===== src/rtl/rv32i_encode.sv =====
// RV32I instruction encoder: op index + operands -> 32-bit machine word tagged with its imem address.
// Latency 1 (accept to out_valid); 2-entry output buffer, in_ready = buffer not full (registered only).
module rv32i_encode #(
    parameter logic [31:0] BASE_ADDR = 32'h0000_0000,
    parameter int          ERR_CNT_W = 8
) (
    input  logic                 clk,
    input  logic                 rst_n,
    input  logic                 in_valid,
    output logic                 in_ready,
    input  logic [5:0]           in_op,
    input  logic [4:0]           in_rd,
    input  logic [4:0]           in_rs1,
    input  logic [4:0]           in_rs2,
    input  logic [31:0]          in_imm,
    output logic                 out_valid,
    input  logic                 out_ready,
    output logic [31:0]          out_word,
    output logic [31:0]          out_addr,
    output logic                 out_err,
    output logic [ERR_CNT_W-1:0] err_count
);

    localparam logic [6:0] OPC_LUI    = 7'b0110111;
    localparam logic [6:0] OPC_AUIPC  = 7'b0010111;
    localparam logic [6:0] OPC_JAL    = 7'b1101111;
    localparam logic [6:0] OPC_JALR   = 7'b1100111;
    localparam logic [6:0] OPC_BRANCH = 7'b1100011;
    localparam logic [6:0] OPC_LOAD   = 7'b0000011;
    localparam logic [6:0] OPC_STORE  = 7'b0100011;
    localparam logic [6:0] OPC_OPIMM  = 7'b0010011;
    localparam logic [6:0] OPC_OP     = 7'b0110011;

    localparam logic [2:0] FMT_U   = 3'd0;
    localparam logic [2:0] FMT_J   = 3'd1;
    localparam logic [2:0] FMT_I   = 3'd2;
    localparam logic [2:0] FMT_B   = 3'd3;
    localparam logic [2:0] FMT_S   = 3'd4;
    localparam logic [2:0] FMT_SH  = 3'd5;
    localparam logic [2:0] FMT_R   = 3'd6;
    localparam logic [2:0] FMT_BAD = 3'd7;

    typedef struct packed {
        logic [31:0] word;
        logic [31:0] addr;
        logic        err;
    } entry_t;

    logic [2:0]  fmt;
    logic [6:0]  opc;
    logic [2:0]  f3;
    logic [6:0]  f7;
    logic [31:0] enc_word;
    logic        enc_err;

    // Sign-extension checks: upper bits must all equal the sign bit of the field.
    logic i_ok, b_ok, j_ok, sh_ok, u_ok;
    assign i_ok  = (&in_imm[31:11]) | ~(|in_imm[31:11]);
    assign b_ok  = ((&in_imm[31:12]) | ~(|in_imm[31:12])) & ~in_imm[0];
    assign j_ok  = ((&in_imm[31:20]) | ~(|in_imm[31:20])) & ~in_imm[0];
    assign sh_ok = ~(|in_imm[31:5]);
    assign u_ok  = ~(|in_imm[11:0]);

    always_comb begin
        fmt = FMT_BAD;
        opc = 7'd0;
        f3  = 3'd0;
        f7  = 7'd0;
        case (in_op)
            6'd0:  begin fmt = FMT_U;  opc = OPC_LUI;                end
            6'd1:  begin fmt = FMT_U;  opc = OPC_AUIPC;              end
            6'd2:  begin fmt = FMT_J;  opc = OPC_JAL;                end
            6'd3:  begin fmt = FMT_I;  opc = OPC_JALR;   f3 = 3'd0;  end
            6'd4:  begin fmt = FMT_B;  opc = OPC_BRANCH; f3 = 3'd0;  end
            6'd5:  begin fmt = FMT_B;  opc = OPC_BRANCH; f3 = 3'd1;  end
            6'd6:  begin fmt = FMT_B;  opc = OPC_BRANCH; f3 = 3'd4;  end
            6'd7:  begin fmt = FMT_B;  opc = OPC_BRANCH; f3 = 3'd5;  end
            6'd8:  begin fmt = FMT_B;  opc = OPC_BRANCH; f3 = 3'd6;  end
            6'd9:  begin fmt = FMT_B;  opc = OPC_BRANCH; f3 = 3'd7;  end
            6'd10: begin fmt = FMT_I;  opc = OPC_LOAD;   f3 = 3'd0;  end
            6'd11: begin fmt = FMT_I;  opc = OPC_LOAD;   f3 = 3'd1;  end
            6'd12: begin fmt = FMT_I;  opc = OPC_LOAD;   f3 = 3'd2;  end
            6'd13: begin fmt = FMT_I;  opc = OPC_LOAD;   f3 = 3'd4;  end
            6'd14: begin fmt = FMT_I;  opc = OPC_LOAD;   f3 = 3'd5;  end
            6'd15: begin fmt = FMT_S;  opc = OPC_STORE;  f3 = 3'd0;  end
            6'd16: begin fmt = FMT_S;  opc = OPC_STORE;  f3 = 3'd1;  end
            6'd17: begin fmt = FMT_S;  opc = OPC_STORE;  f3 = 3'd2;  end
            6'd18: begin fmt = FMT_I;  opc = OPC_OPIMM;  f3 = 3'd0;  end
            6'd19: begin fmt = FMT_I;  opc = OPC_OPIMM;  f3 = 3'd2;  end
            6'd20: begin fmt = FMT_I;  opc = OPC_OPIMM;  f3 = 3'd3;  end
            6'd21: begin fmt = FMT_I;  opc = OPC_OPIMM;  f3 = 3'd4;  end
            6'd22: begin fmt = FMT_I;  opc = OPC_OPIMM;  f3 = 3'd6;  end
            6'd23: begin fmt = FMT_I;  opc = OPC_OPIMM;  f3 = 3'd7;  end
            6'd24: begin fmt = FMT_SH; opc = OPC_OPIMM;  f3 = 3'd1;  end
            6'd25: begin fmt = FMT_SH; opc = OPC_OPIMM;  f3 = 3'd5;  end
            6'd26: begin fmt = FMT_SH; opc = OPC_OPIMM;  f3 = 3'd5;  f7 = 7'h20; end
            6'd27: begin fmt = FMT_R;  opc = OPC_OP;     f3 = 3'd0;  end
            6'd28: begin fmt = FMT_R;  opc = OPC_OP;     f3 = 3'd0;  f7 = 7'h20; end
            6'd29: begin fmt = FMT_R;  opc = OPC_OP;     f3 = 3'd1;  end
            6'd30: begin fmt = FMT_R;  opc = OPC_OP;     f3 = 3'd2;  end
            6'd31: begin fmt = FMT_R;  opc = OPC_OP;     f3 = 3'd3;  end
            6'd32: begin fmt = FMT_R;  opc = OPC_OP;     f3 = 3'd4;  end
            6'd33: begin fmt = FMT_R;  opc = OPC_OP;     f3 = 3'd5;  end
            6'd34: begin fmt = FMT_R;  opc = OPC_OP;     f3 = 3'd5;  f7 = 7'h20; end
            6'd35: begin fmt = FMT_R;  opc = OPC_OP;     f3 = 3'd6;  end
            6'd36: begin fmt = FMT_R;  opc = OPC_OP;     f3 = 3'd7;  end
            default: fmt = FMT_BAD;
        endcase
    end

    always_comb begin
        enc_word = 32'd0;
        enc_err  = 1'b0;
        case (fmt)
            FMT_U:  begin enc_word = {in_imm[31:12], in_rd, opc}; enc_err = ~u_ok; end
            FMT_J:  begin
                enc_word = {in_imm[20], in_imm[10:1], in_imm[11], in_imm[19:12], in_rd, opc};
                enc_err  = ~j_ok;
            end
            FMT_I:  begin enc_word = {in_imm[11:0], in_rs1, f3, in_rd, opc}; enc_err = ~i_ok; end
            FMT_B:  begin
                enc_word = {in_imm[12], in_imm[10:5], in_rs2, in_rs1, f3, in_imm[4:1], in_imm[11], opc};
                enc_err  = ~b_ok;
            end
            FMT_S:  begin enc_word = {in_imm[11:5], in_rs2, in_rs1, f3, in_imm[4:0], opc}; enc_err = ~i_ok; end
            FMT_SH: begin enc_word = {f7, in_imm[4:0], in_rs1, f3, in_rd, opc}; enc_err = ~sh_ok; end
            FMT_R:  enc_word = {f7, in_rs2, in_rs1, f3, in_rd, opc};
            default: enc_err = 1'b1;
        endcase
        if (enc_err) begin
            enc_word = 32'd0;
        end
    end

    entry_t      buf_q [2];
    logic [1:0]  count_q;
    logic        wr_ptr_q;
    logic        rd_ptr_q;
    logic [31:0] addr_q;
    logic        push;
    logic        pop;

    assign in_ready  = (count_q != 2'd2);
    assign out_valid = (count_q != 2'd0);
    assign push      = in_valid && in_ready;
    assign pop       = out_valid && out_ready;
    assign out_word  = buf_q[rd_ptr_q].word;
    assign out_addr  = buf_q[rd_ptr_q].addr;
    assign out_err   = buf_q[rd_ptr_q].err;

    always_ff @(posedge clk) begin
        if (!rst_n) begin
            for (int i = 0; i < 2; i++) begin
                buf_q[i] <= '{word: 32'd0, addr: BASE_ADDR, err: 1'b0};
            end
            count_q   <= 2'd0;
            wr_ptr_q  <= 1'b0;
            rd_ptr_q  <= 1'b0;
            addr_q    <= BASE_ADDR;
            err_count <= '0;
        end else begin
            if (push) begin
                buf_q[wr_ptr_q] <= '{word: enc_word, addr: addr_q, err: enc_err};
                wr_ptr_q        <= ~wr_ptr_q;
                addr_q          <= addr_q + 32'd4;
                if (enc_err && !(&err_count)) begin
                    err_count <= err_count + 1'b1;
                end
            end
            if (pop) begin
                rd_ptr_q <= ~rd_ptr_q;
            end
            case ({push, pop})
                2'b10:   count_q <= count_q + 2'd1;
                2'b01:   count_q <= count_q - 2'd1;
                default: count_q <= count_q;
            endcase
        end
    end

endmodule


===== config.mk =====
export PLATFORM = asap7
export DESIGN_NAME = rv32i_encode
export DESIGN_NICKNAME = d
export VERILOG_FILES = /design/src/rtl/rv32i_encode.sv
export SDC_FILE = /design/constraint.sdc
export NUM_CORES = 1
export LEC_CHECK = 0
export BUFFER_PORTS_ARGS = -buffer_cell BUFx2_ASAP7_75t_R
export CAP_MARGIN = 30
export CORE_ASPECT_RATIO = 0.8
export CORE_UTILIZATION = 64
export CORNER = TC
export CTS_BUF_LIST = BUFx4_ASAP7_75t_R
export CTS_CLUSTER_DIAMETER = 15
export DETAILED_ROUTE_END_ITERATION = 16
export PLACE_DENSITY = 0.95
export SLEW_MARGIN = 5
export SYNTH_ARGS = -nofsm -noshare
export SYNTH_HDL_FRONTEND = slang
export SYNTH_SLANG_ARGS = --single-unit
export TNS_END_PERCENT = 30

===== constraint.sdc =====
# times in ps, capacitances in fF
create_clock -name clk -period 800 [get_ports clk]
set_clock_uncertainty 10 [all_clocks]
set_input_delay 120 -clock clk [delete_from_list [all_inputs] [get_ports clk]]
set_output_delay 120 -clock clk [all_outputs]
set_load 1 [all_outputs]

===== asap7_excerpts/config.mk =====
# From asap7/config.mk (excerpt)
# A value set with ?= is a default, which the design's own settings replace.
export DONT_USE_CELLS          = *x1p*_ASAP7* *xp*_ASAP7*
export DONT_USE_CELLS          += SDF* ICG*
export PLACE_DENSITY ?= 0.60
export MIN_ROUTING_LAYER       ?= M2
export MIN_CLK_ROUTING_LAYER   ?= M4
export MAX_ROUTING_LAYER       ?= M7

===== asap7_excerpts/tech.lef =====
# From asap7/lef/asap7_tech_1x_201209.lef (excerpt)
LAYER M2
  TYPE ROUTING ;
  DIRECTION HORIZONTAL ;
  WIDTH 0.018 ;
  PITCH 0.045 0.036 ;
END M2
LAYER M3
  TYPE ROUTING ;
  DIRECTION VERTICAL ;
  PITCH 0.036 ;
  WIDTH 0.018 ;
END M3
LAYER M4
  TYPE ROUTING ;
  DIRECTION HORIZONTAL ;
  PITCH 0.048 ;
  WIDTH 0.024 ;
END M4
LAYER M5
  TYPE ROUTING ;
  DIRECTION VERTICAL ;
  PITCH 0.048 ;
  WIDTH 0.024 ;
END M5
LAYER M6
  TYPE ROUTING ;
  DIRECTION HORIZONTAL ;
  PITCH 0.064 ;
  WIDTH 0.032 ;
END M6
LAYER M7
  TYPE ROUTING ;
  DIRECTION VERTICAL ;
  PITCH 0.064 ;
  WIDTH 0.032 ;
  TYPE ROUTING ;
  DIRECTION VERTICAL ;
END M7
# From asap7/lef/asap7sc7p5t_28_R_1x_220121a.lef (excerpt)
SITE asap7sc7p5t
  CLASS CORE ;
  SIZE 0.054 BY 0.270 ;
END asap7sc7p5t

===== asap7_excerpts/setRC.tcl =====
# From asap7/setRC.tcl (excerpt)
# kohm/um and fF/um, for estimates until the routed wires are extracted.
set_layer_rc -layer M2 -resistance 4.62311E-02 -capacitance 1.84542E-01
set_layer_rc -layer M3 -resistance 3.63251E-02 -capacitance 1.53955E-01
set_layer_rc -layer M4 -resistance 2.03083E-02 -capacitance 1.89434E-01
set_layer_rc -layer M5 -resistance 1.93005E-02 -capacitance 1.71593E-01
set_layer_rc -layer M6 -resistance 1.18619E-02 -capacitance 1.76146E-01
set_layer_rc -layer M7 -resistance 1.25311E-02 -capacitance 1.47030E-01
set_wire_rc -signal -resistance 3.23151E-02 -capacitance 1.73323E-01
set_wire_rc -clock -resistance 5.13971E-02 -capacitance 1.44549E-01

===== asap7_excerpts/cells.lib =====
/* Parts of the Liberty data used for synthesis and timing (excerpt, values as in the source).
   Cells: for some kinds of gate, the type with the most instances after synthesis of run 1. It also
   covers part of the worst setup path after synthesis of run 1. Some of that path's arcs have their
   delay table, with only the index points near the path's slews and loads. Where several tables fit
   an arc's edges, the slowest sets its delay; tables that set no delay on this path are left out.
   The other tables are samples, cut to their first index points. All files have the units and
   conditions of the first. Other cells, attributes and tables are omitted. */
/* asap7/lib/NLDM/asap7sc7p5t_AO_RVT_TT_nldm_211120.lib.gz */
library (asap7sc7p5t_AO_RVT_TT_nldm_211120) {
  delay_model : table_lookup;
  capacitive_load_unit (1,ff);
  leakage_power_unit : "1pW";
  time_unit : "1ps";
  voltage_unit : "1V";
  nom_temperature : 25;
  nom_voltage : 0.7;
  operating_conditions (PVT_0P7V_25C) {
    process : 1;
    temperature : 25;
    voltage : 0.7;
  }
  lu_table_template (delay_template_7x7_x1) {
    variable_1 : input_net_transition;
    variable_2 : total_output_net_capacitance;
  }
  cell (AO221x1_ASAP7_75t_R) {
    area : 0.1458;
    pin (Y) {
      direction : output;
      function : "(A1 * A2) + (B1 * B2) + (C)";
      timing () {
        related_pin : "C";
        timing_sense : positive_unate;
        timing_type : combinational;
        when : "(A1 * !A2 * B1 * !B2)";
        cell_fall (delay_template_7x7_x1) {
          index_1 ("10, 20");
          index_2 ("1.44, 2.88, 5.76");
          values ( \
            "34.1732, 40.1273, 50.4464", \
            "36.6469, 42.5917, 52.9165" \
          );
        }
      }
    }
    pin (A1) {
      direction : input;
      capacitance : 0.47191;
    }
    pin (A2) {
      direction : input;
      capacitance : 0.437606;
    }
    pin (B1) {
      direction : input;
      capacitance : 0.517836;
    }
    pin (B2) {
      direction : input;
      capacitance : 0.484954;
    }
    pin (C) {
      direction : input;
      capacitance : 0.481658;
    }
  }
}
/* asap7/lib/NLDM/asap7sc7p5t_INVBUF_RVT_TT_nldm_220122.lib.gz */
library (asap7sc7p5t_INVBUF_RVT_TT_nldm_211120) {
  lu_table_template (delay_template_7x7_x1) {
    variable_1 : input_net_transition;
    variable_2 : total_output_net_capacitance;
  }
  cell (BUFx3_ASAP7_75t_R) {
    area : 0.08748;
    pin (Y) {
      direction : output;
      function : "A";
      timing () {
        related_pin : "A";
        timing_sense : positive_unate;
        timing_type : combinational;
        cell_fall (delay_template_7x7_x1) {
          index_1 ("10, 20");
          index_2 ("2.88, 5.76, 11.52");
          values ( \
            "20.5664, 24.3236, 30.9962", \
            "24.2364, 27.9728, 34.4761" \
          );
        }
      }
    }
    pin (A) {
      direction : input;
      capacitance : 0.62959;
    }
  }
  cell (INVx1_ASAP7_75t_R) {
    area : 0.04374;
    leakage_power () {
      value : 51.1588;
    }
    pin (Y) {
      direction : output;
      function : "!A";
    }
    pin (A) {
      direction : input;
      capacitance : 0.619928;
    }
  }
}
/* asap7/lib/NLDM/asap7sc7p5t_SEQ_RVT_TT_nldm_220123.lib */
library (asap7sc7p5t_SEQ_RVT_TT_nldm_220123) {
  power_lut_template (passive_power_template_7x1) {
    variable_1 : input_transition_time;
  }
  cell (DFFHQNx1_ASAP7_75t_R) {
    area : 0.2916;
    leakage_power () {
      value : 229.737;
    }
    pin (QN) {
      direction : output;
      function : "IQN";
    }
    pin (CLK) {
      direction : input;
      capacitance : 0.474736;
      internal_power () {
        when : "(!D * !QN)";
        fall_power (passive_power_template_7x1) {
          index_1 ("5, 10");
          values ( \
            "0.573837, 0.570405" \
          );
        }
      }
    }
    pin (D) {
      direction : input;
      capacitance : 0.558822;
    }
    ff (IQN,IQNN) {
      clocked_on : "CLK";
      next_state : "!D";
    }
  }
}
/* asap7/lib/NLDM/asap7sc7p5t_SIMPLE_RVT_TT_nldm_211120.lib.gz */
library (asap7sc7p5t_SIMPLE_RVT_TT_nldm_211120) {
  lu_table_template (delay_template_7x7_x1) {
    variable_1 : input_net_transition;
    variable_2 : total_output_net_capacitance;
  }
  power_lut_template (power_template_7x7_x1) {
    variable_1 : input_transition_time;
    variable_2 : total_output_net_capacitance;
  }
  cell (AND5x1_ASAP7_75t_R) {
    area : 0.11664;
    pin (Y) {
      direction : output;
      function : "(A * B * C * D * E)";
      timing () {
        related_pin : "C";
        timing_sense : positive_unate;
        timing_type : combinational;
        cell_fall (delay_template_7x7_x1) {
          index_1 ("10, 20, 40");
          index_2 ("5.76, 11.52");
          values ( \
            "39.2773, 58.068", \
            "42.9725, 61.7682", \
            "49.6926, 68.4965" \
          );
        }
      }
    }
    pin (A) {
      direction : input;
      capacitance : 0.515454;
    }
    pin (B) {
      direction : input;
      capacitance : 0.467662;
    }
    pin (C) {
      direction : input;
      capacitance : 0.466734;
    }
    pin (D) {
      direction : input;
      capacitance : 0.468173;
    }
    pin (E) {
      direction : input;
      capacitance : 0.505024;
    }
  }
  cell (NAND2x1_ASAP7_75t_R) {
    area : 0.08748;
    leakage_power () {
      value : 91.2355;
    }
    pin (Y) {
      direction : output;
      function : "(!A) + (!B)";
      internal_power () {
        related_pin : "B";
        rise_power (power_template_7x7_x1) {
          index_1 ("5, 10");
          index_2 ("0.72, 1.44, 2.88");
          values ( \
            "0.193895, 0.201608, 0.207855", \
            "0.186267, 0.19231, 0.1993" \
          );
        }
      }
    }
    pin (A) {
      direction : input;
      capacitance : 0.990183;
    }
    pin (B) {
      direction : input;
      capacitance : 0.990331;
    }
  }
  cell (OR3x1_ASAP7_75t_R) {
    area : 0.08748;
    pin (Y) {
      direction : output;
      function : "(A) + (B) + (C)";
      timing () {
        related_pin : "C";
        timing_sense : positive_unate;
        timing_type : combinational;
        cell_fall (delay_template_7x7_x1) {
          index_1 ("20, 40");
          index_2 ("0.72, 1.44");
          values ( \
            "31.1625, 34.7543", \
            "34.8504, 38.4776" \
          );
        }
      }
    }
    pin (A) {
      direction : input;
      capacitance : 0.591509;
    }
    pin (B) {
      direction : input;
      capacitance : 0.553062;
    }
    pin (C) {
      direction : input;
      capacitance : 0.553348;
    }
  }
}

Yosys cells after proc, flatten, opt, wreduce, memory -nomap -nowiden
Memory sizes are Yosys's and may differ from the RTL's. A register that Yosys moved wholly into a read port is not among the register bits.
Index checks and enable logic that the tools add are counted.
- flip-flop bits (word level): 44
- memory bits (writable): 130
- bits of input ports: 57
- output and inout bits: 75
- logic and storage cells: 122
- memories kept: 1
- add/subtract/negate cells: 4
- eq/ne operators: 45
- muxes and demuxes: 17
- bitwise operators: 14
- reductions and logical operators: 36
- memory list (memory ; words ; bits a word ; read ports ; clocked after Yosys merged registers in ; write ports ; line ; text):
    buf_q ; 2 ; 65 ; 1 ; 1 ; 2 ; 135 ; entry_t buf_q [2];
- operator list (kind ; count):
    case mux 32 bit (7 select lines) ; 1
    == test 6 x 5 -> 1 bit, second input constant ; 16
    two-way mux 65 bit ; 1
    OR reduction 65 bit ; 1
    case mux 7 bit (9 select lines) ; 1
    == test 6 x 4 -> 1 bit, second input constant ; 8
    case mux 3 bit (7 select lines) ; 2
    OR reduction 12 bit ; 3
    adder 32 x 3 -> 32 bit, second input constant ; 1
    two-way mux 32 bit ; 1
    == test 6 bit, second input constant ; 5
    OR reduction 27 bit ; 1
    == test 6 x 3 -> 1 bit, second input constant ; 4
    AND reduction 21 bit ; 1
    OR reduction 21 bit ; 1
    AND reduction 20 bit ; 1
    OR reduction 20 bit ; 1
    OR reduction 3 bit ; 5
    == test 6 x 2 -> 1 bit, second input constant ; 2
    AND reduction 12 bit ; 1
    OR reduction 6 bit ; 2
    OR reduction 10 bit ; 1
    OR reduction 5 bit ; 2
    == test 3 bit, second input constant ; 3
    other kinds (26) ; 51

Depth between registers and ports, before layout
Gate-level depths: netlist of run 1.
- word-level depth: 8
- depth in mapped cells: 11
- gate-level depth less buffers: 7

Worst setup path after synthesis of run 1
OpenSTA, ideal clock, no wires.
- kind: input port to flip-flop
- start: input port in_op[3]
- end: memory buf_q[1][48] (netlist bit)
- library setup time: 20.8 ps
- data arrival time: 418.3 ps
- required time: 769.2 ps
- slack: 350.9 ps
- stages: 10
- buffers on the path: 4
- cell sequence: BUFx2 > BUFx2 > AND5x1 > AO32x1 > AO221x1 > OR3x2 > OR3x1 > BUFx3 > BUFx3 > OAI22x1
- RTL lines (what ; line ; text):
    start, declared ; 11 ; input logic [5:0] in_op,
    end, declared ; 135 ;

The excerpt's cells in the synthesized netlist of run 1
- instances and area (cell type ; count ; total area (um^2)):
    DFFHQNx1 ; 167 ; 48.697
    INVx1 ; 98 ; 4.287
    NAND2x1 ; 91 ; 7.961
    OR3x1 ; 61 ; 5.336
    BUFx3 ; 10 ; 0.875
    AND5x1 ; 4 ; 0.467
    AO221x1 ; 2 ; 0.292
    other types (34) ; 532 ; 58.437
    total ; 965 ; 126.350

Cell delays on the worst setup path before layout of run 1
OpenSTA, ideal clock, no wires.
- kind: input port to flip-flop
- input arrival: 120.0 ps
- arc by arc (cell type ; timing arc ; edges ; input slew (ps) ; fanout ; load capacitance (fF) ; cell delay (ps)):
    BUFx2 ; A -> Y ; fall -> fall ; 0.0 ; 6 ; 4.01 ; 21.9
    BUFx2 ; A -> Y ; fall -> fall ; 18.0 ; 10 ; 7.45 ; 34.2
    AND5x1 ; C -> Y ; fall -> fall ; 29.2 ; 2 ; 0.96 ; 30.4
    AO32x1 ; B1 -> Y ; fall -> fall ; 10.9 ; 1 ; 0.48 ; 28.6
    AO221x1 ; C -> Y ; fall -> fall ; 10.4 ; 2 ; 1.90 ; 36.2
    OR3x2 ; A -> Y ; fall -> fall ; 20.0 ; 9 ; 4.75 ; 44.8
    OR3x1 ; C -> Y ; fall -> fall ; 25.8 ; 1 ; 0.63 ; 31.8
    BUFx3 ; A -> Y ; fall -> fall ; 12.0 ; 5 ; 4.32 ; 23.2
    BUFx3 ; A -> Y ; fall -> fall ; 14.4 ; 10 ; 9.79 ; 30.5
    OAI22x1 ; B1 -> Y ; fall -> rise ; 26.2 ; 1 ; 0.56 ; 16.6
- data arrival time: 418.3 ps
- required time: 769.2 ps
- slack: 350.9 ps

==> flow_summary_export.csv, run 1 <==
group,metric,value,unit
global_route,grt_pass1_vias,8483,
setup_path,r2r-end,"addr_q[23]",
min_path,hp-start,"buf_q[1][33]",
sta,fmax,1840,MHz
setup_path,arrival,591,ps
setup_path,critPathTopFamily,"simple AND/OR/NAND/NOR gates",
setup_path,critPathCaptureType,"flip-flop",
power_and_ir_drop,switching_share,33.0,%
power_and_ir_drop,p_comb_share,17.4,%
clocking,cts_tree,"done",
synthesis,syn_area,126,um2
power_and_ir_drop,net-switching-power,170,uW
setup_path,crit_slowest_cell,"OR3x1",
synthesis,ys_seq_elements,167,
setup_path,cp.buffers_inverters,3,
clocking,clk_path_buf_depth,2,
sta,setup_tns,0,ps
synthesis,avgSynthCellArea,0.131,um2
setup_path,crit_fanout,22,
run,drv_cap,0,
layout,nNetsFinal,1097,
floorplanning,io_pins,132,
setup_path,critPathKind,"input pin to flip-flop",
layout,num_antenna_cells,0,
global_route,grt-ovfl-total,0,
power_and_ir_drop,power.density,3720,nW/um2
clocking,clk_pin_slew,32,ps
outcome,status,"finished, final reports clean",
clocking,cts-resized-gates,0,
setup_path,path_depth,9,
min_path,min_to,"buf_q[1][33]",
floorplanning,die_y,14.6,um
synthesis,syn_inst,965,
sta,period_minus_slack,543,ps
placed_design,gp_congestion,0.573,
min_path,worstHoldPathCells,1,
clocking,cts_setup_buffers,0,
drt,wl_per_cell,2.26,um
floorplanning,die_area,258,um2
clocking,htreeDepth,4,
setup_path,rr_worst_depth,7,
power_and_ir_drop,p_int,345,uW
layout,final_cell_mix,"DFFHQNx1, BUFx2, INVx1",
layout,regArea,48.7,um2
global_route,grt_pass1_wl,4120,um
sta,final.period_utilization,67.9,%
layout,finalNonFillerCells,1145,
power_and_ir_drop,p_leak,0.123,uW
setup_path,reg2reg_slack,363,ps
drt,vias_per_cell,8.09,
drt,drt-total-wl,2590,um
power_and_ir_drop,irDropWorstVdd,0.00170,V
synthesis,ys_warn_count,1,
drt,ant_nets,0,
layout,mostFrequentLayoutCell,"DFFHQNx1",
clocking,clk_latency,79,ps
drt,firstDrtPassIters,4,
min_path,hold_class,"flip-flop to flip-flop",
layout,drive_gt1_share,32.5,%
setup_path,worstPathRequired,848,ps
layout,multi_input_area,66.9,um2
sta,max_slew_margin,19.8,%
drt,drc,0,
sta,worst_pin_slew,257,ps
synthesis,ys_seq_area_share,38.5,%
drt,vias,9263,
power_and_ir_drop,clkPwrFrac,32.7,%
drt,drtIter0Drc,269,
placed_design,dpl.cell_count,1113,
global_route,grt_use_total,12.1,%
setup_path,cp-start-kind,"input pin",
placed_design,hpwl,1880,um
synthesis,netlist-cell-type-count,41,
floorplanning,design.core.area,194,um2
setup_path,max_stage_delay,101,ps
layout,nFillCells,963,
layout,fin_util,71.3,%
placed_design,io_buffers,129,
layout,synthToLayoutAreaGrowth,9.68,%
synthesis,synth_top_area_share,38.5,%
sta,finalSetupViolCount,0,
synthesis,ys_top_cells_by_area,"DFFHQNx1, OAI22x1, OA21x2",
setup_path,rr_startpoint,"addr_q[10]",
clocking,cts-hold-fix-buffers,0,
global_route,grt_max_degree,63,
sta,slew_violations,0,
floorplanning,start_util,65.0,%
sta,hold_violations,0,
setup_path,path_cells,"BUFx2, INVx1, AND5x1, AO32x1, AO221x1, OR3x2, OR3x1, BUFx3, OAI22x1",
sta,rsz0062_at_grt,"false",
synthesis,synth_area_leader_cell,"DFFHQNx1",
clocking,cts_root_buf,"BUFx4",
power_and_ir_drop,power,515,uW
floorplanning,die_x,17.7,um
clocking,numCtsBuffers,17,
floorplanning,row_count,46,
clocking,cts_sinks,167,
power_and_ir_drop,power_frac_seq,49.9,%
[worst max path at each step]
| stage | start | to | slack, ps |
|---|---|---|---|
| final | in_op[2] | buf_q[0][58] | 257 |
| after detailed placement | in_op[2] | buf_q[0][39] | 195 |
| after global placement | in_op[2] | buf_q[0][58] | 200 |
| after CTS | in_op[2] | buf_q[0][58] | 272 |
| after global routing | flip-flop | out_word[27] | 247 |
| after floorplan | in_op[3] | buf_q[1][48] | 351 |
[state kept, by name, summed over array words and instances (netlist names), named ones only]
name,count
addr_q,30
buf_q,124
count_q,2
err_count,8
rd_ptr_q,1
wr_ptr_q,1
[cell families (layout without fill, tap and decap cells)]
kind of cell | after synthesis | in the layout | synth area share [%]
AOI/OAI and AO/OA | 307 | 307 | 30.1
and+or+nand+nor | 296 | 296 | 21.4
other | 1 | 2 | 0.0346
buffers and inverters | 183 | 270 | 8.52
DFF | 167 | 167 | 38.5
xor gates and xnor gates | 11 | 11 | 1.40
[stage by stage]
stage	setup WS [ps]	hold WS [ps]	instance area, um2
after floorplan	351	40.6	126
after global placement	200	41.7	133
after detailed placement	195	42.4	133
after CTS	272	41.7	139
after global routing	247	42.7	139
final	257	41.5	139
[per-layer routing]
metal,up-vias,track usage (%),wire length (um)
M1,3554,-,-
M2,4878,27.6,913
M3,706,23.5,1220
M4,123,5.00,364
M5,2,3.25,93
M6,0,0,0
M7,-,0,0
[cells in the mapped netlist]
cell	instances
AND2x2	22
AO211x2	3
AOI21x1	8
BUFx3	10
DFFHQNx1	167
AND3x2	5
AO222x2	3
AO221x1	2
INVx1	98
NOR3x1	2
OA33x2	1
AO31x2	3
OA211x2	11
OR3x2	1
OAI22x1	83
XOR2x2	10
OR4x2	3
OAI21x1	42
OR2x2	22
AO22x1	4
AOI211x1	3
TIELOx1	1
AND4x1	14
AO32x1	19
OA21x2	82
OR5x1	5
AOI221x1	4
AND5x1	4
NAND2x1	91
XNOR2x2	1
BUFx6f	2
OR3x1	61
OR4x1	16
OA22x2	1
NOR2x1	14
INVx2	1
BUFx2	72
NAND3x1	2
AOI22x1	9
AO21x1	29
AND3x1	34
[area by class of cell]
| type | instances | area share (%) |
|---|---|---|
| timing repair buffer | 139 | 7.63 |
| clock buffer | 17 | 1.25 |
| sequential | 167 | 35.2 |
| tie | 2 | 0.0631 |
| clock inverter | 15 | 2.58 |
| inverter | 99 | 3.14 |
| tap | 92 | 1.94 |
| multi-input combinational | 614 | 48.2 |
[worst reg2reg max path, stage delays in order, from the launching register on]
cell	delay [ps]
DFFHQNx1	78
OR4x1	52
OR3x1	36
OR5x1	57
OR4x2	55
OR4x2	72
XOR2x2	47
AND2x2	19
[power groups by stage]
stage                     Sequential, uW  Clock (uW)  Combinational (uW)
after floorplan                      266           0                69.4
after global placement               270           0                86.8
after detailed placement             268           0                89.3
after CTS                            257         168                89.5
after global routing                 257         175                93.6
final                                257         168                89.7
No activity file was read; power rests on OpenSTA's default activity.
==> run 2, diff against run 1 <==
--- a/config.mk
+++ b/config.mk
@@ -5,10 +5,11 @@
 export SDC_FILE = /design/constraint.sdc
 export NUM_CORES = 1
 export LEC_CHECK = 0
+export ABC_AREA = 1
 export BUFFER_PORTS_ARGS = -buffer_cell BUFx2_ASAP7_75t_R
 export CAP_MARGIN = 30
 export CORE_ASPECT_RATIO = 0.8
-export CORE_UTILIZATION = 64
+export CORE_UTILIZATION = 60
 export CORNER = TC
 export CTS_BUF_LIST = BUFx4_ASAP7_75t_R
 export CTS_CLUSTER_DIAMETER = 15
==> constraint.sdc (replaced) <==
# times in ps, capacitances in fF
create_clock -name clk -period 570 [get_ports clk]
set_clock_uncertainty 10 [all_clocks]
set_input_delay 85.5 -clock clk [delete_from_list [all_inputs] [get_ports clk]]
set_output_delay 85.5 -clock clk [all_outputs]
set_load 1 [all_outputs]
==> run 2 against run 1 <==
  * Clock-buffer cell count increased by 1
  * Worst hold slack lost 20 ps
  * Core utilization fell by 5.4 points
  * Clock power is 20% higher
  * Critical path type is now flip-flop to flip-flop
==> flow_summary_export.csv, run 2 <==
group,metric,value,unit
global_route,grt_pass1_vias,9126,
synthesis,ys_warn_count,1,
clocking,clk_pin_slew,30,ps
power_and_ir_drop,irDropWorstVdd,0.00345,V
sta,slew_violations,0,
clocking,cts_root_buf,"BUFx4",
clocking,cts-hold-fix-buffers,0,
synthesis,netlist-cell-type-count,37,
outcome,status,"finished, final reports clean",
placed_design,placed_cell_area,142,um2
setup_path,crit_slowest_cell,"AND3x1",
drt,ant_nets,0,
power_and_ir_drop,net-switching-power,238,uW
synthesis,ys_seq_elements,167,
global_route,grt_max_degree,51,
floorplanning,die_y,15.3,um
layout,nFillCells,1067,
floorplanning,io_pins,132,
drt,vias_per_cell,7.48,
global_route,grt_use_total,11.4,%
clocking,htreeDepth,4,
clocking,cts-resized-gates,0,
run,drv_cap,0,
placed_design,io_buffers,129,
setup_path,path_cells,"INVx1, NAND2x1, AND2x4, AND3x1, NOR2x1, BUFx3, NAND2x1, OAI21x1",
global_route,grt_pass1_wl,4220,um
clocking,cts_tree,"done",
layout,largest_registers,"buf_q (124), addr_q (30), err_count (8)",
clocking,cts_setup_buffers,0,
clocking,clk_path_buf_depth,2,
setup_path,crit_fanout,46,
layout,final_cell_mix,"INVx1, DFFHQNx1, BUFx2",
floorplanning,die_area,286,um2
sta,max_slew_margin,36.4,%
setup_path,critPathTopFamily,"simple AND/OR/NAND/NOR gates",
placed_design,gp_congestion,0.617,
clocking,clk_latency,78,ps
layout,drive_gt1_share,20.6,%
sta,fmax,2190,MHz
power_and_ir_drop,switching_share,33.7,%
drt,drtIter0Drc,201,
setup_path,path_depth,8,
drt,drt-total-wl,2660,um
layout,top_register,"buf_q",
layout,largest_reg_flops,124,
floorplanning,row_count,49,
min_path,worstHoldPathCells,3,
min_path,hold_class,"input pin to flip-flop",
power_and_ir_drop,power.density,4890,nW/um2
synthesis,synth_top_area_share,36.5,%
sta,worst_pin_slew,204,ps
layout,synthToLayoutAreaGrowth,8.54,%
floorplanning,design.core.area,220,um2
synthesis,avgSynthCellArea,0.121,um2
synthesis,syn_inst,1102,
synthesis,synth_top_flop_cell,"DFFHQNx1",
layout,final_area,145,um2
floorplanning,start_util,60.7,%
synthesis,yosysMostFrequentCell,"INVx1",
synthesis,ys_seq_area_share,36.5,%
drt,drc,0,
setup_path,rr_worst_depth,8,
power_and_ir_drop,p_comb_share,19.2,%
setup_path,critPathKind,"flip-flop to flip-flop",
sta,rsz0062_at_grt,"false",
sta,period_minus_slack,456,ps
power_and_ir_drop,clkPwrFrac,28.5,%
drt,wl_per_cell,2.03,um
sta,setup_tns,0,ps
drt,vias,9815,
power_and_ir_drop,p_int,469,uW
power_and_ir_drop,power_frac_seq,52.3,%
layout,mostFrequentLayoutCell,"INVx1",
synthesis,syn_area,133,um2
synthesis,ys_top_cells_by_area,"DFFHQNx1, NOR2x1, OAI21x1",
power_and_ir_drop,p_leak,0.129,uW
layout,nNetsFinal,1259,
setup_path,max_stage_delay,88,ps
synthesis,synthArstFlopShare,0,%
sta,final.period_utilization,80.0,%
global_route,grt-ovfl-total,0,
setup_path,worstPathRequired,630,ps
floorplanning,die_x,18.7,um
sta,finalSetupViolCount,0,
clocking,numCtsBuffers,17,
synthesis,synth_area_leader_cell,"DFFHQNx1",
setup_path,cp.buffers_inverters,2,
setup_path,arrival,516,ps
synthesis,synthTopCellsByCount,"INVx1, DFFHQNx1, NOR2x1",
clocking,cts_sinks,167,
placed_design,hpwl,1990,um
drt,firstDrtPassIters,4,
setup_path,path_common_cell,"NAND2x1",
setup_path,critPathCaptureType,"flip-flop",
layout,num_antenna_cells,0,
sta,hold_violations,0,
setup_path,cp-start-kind,"flip-flop",
run 2: changes by cell type in the layout (fill, tap and decap cells not counted), moves of 38 or more:
cell	change
OAI21x1	+38
NOR2x1	+114
AO21x1	+47
OAI22x1	-81
OA21x2	-63
INVx1	+77
run 2: logic make-up (layout without fill, tap and decap cells):
group | Yosys count | after routing | share of synthesized area [%]
XOR/XNOR | 7 | 7 | 0.841
buffers and inverters | 244 | 355 | 10.0
AND/OR/NAND/NOR | 388 | 388 | 27.5
flip-flops | 167 | 167 | 36.5
other | 1 | 2 | 0.0328
AO/OA/AOI/OAI | 295 | 295 | 25.1
run 2: power by group through the flow:
stage	Combinational (uW)	Clock (uW)	Sequential, uW
floorplan	117	0	379
global placement	134	0	385
detailed placement	135	0	385
CTS	136	201	370
global route	142	212	371
finish	136	202	370
run 2: worst reg2reg max path: stages, from the launching register on:
cell,delay [ps]
DFFHQNx1,72
INVx1,17
NAND2x1,35
AND2x4,59
AND3x1,89
NOR2x1,32
BUFx3,59
NAND2x1,59
OAI21x1,16
run 2: per-stage QoR:
stage	power (uW)	hold slack [ps]	worst slack, ps	cells	util [%]
6_report	708	21.8	114	1312	65.8
2_1_floorplan	496	42.2	187	1103	-
5_1_grt	725	16.4	97.3	1312	65.8
3_5_place_dp	521	44.6	91.4	1281	64.4
4_1_cts	706	19.8	118	1312	65.8
3_3_place_gp	519	43.9	101	1281	64.4
run 2: layer usage:
layer	track usage [%]	wire (um)	share of wire, %	vias up
M7	0	0	0	-
M6	0	0	0	0
M5	3.31	120	4.5	0
M4	3.70	325	12	125
M3	21.9	1250	47	699
M2	26.6	963	36	5164
M1	-	-	-	3827
run 2: worst paths after layout:
path | from | to | slack (ps)
worst min register to register | buf_q[0][33] | buf_q[0][33] | 44
worst min-delay path | in_rd[1] | buf_q[1][41] | 22
worst max register to register | count_q[1] | buf_q[0][60] | 114
worst max-delay path | count_q[1] | buf_q[0][60] | 114
run 2: layout make-up:
class	instances	area [um2]	area share, %
timing repair buffer	138	10.3	7.11
inverter	186	8.30	5.73
clock buffer	18	1.84	1.27
sequential	167	48.7	33.6
tie	2	0.0875	0.0604
tap	98	2.86	1.97
clock inverter	13	1.43	0.986
multi-input combinational	690	71.3	49.2
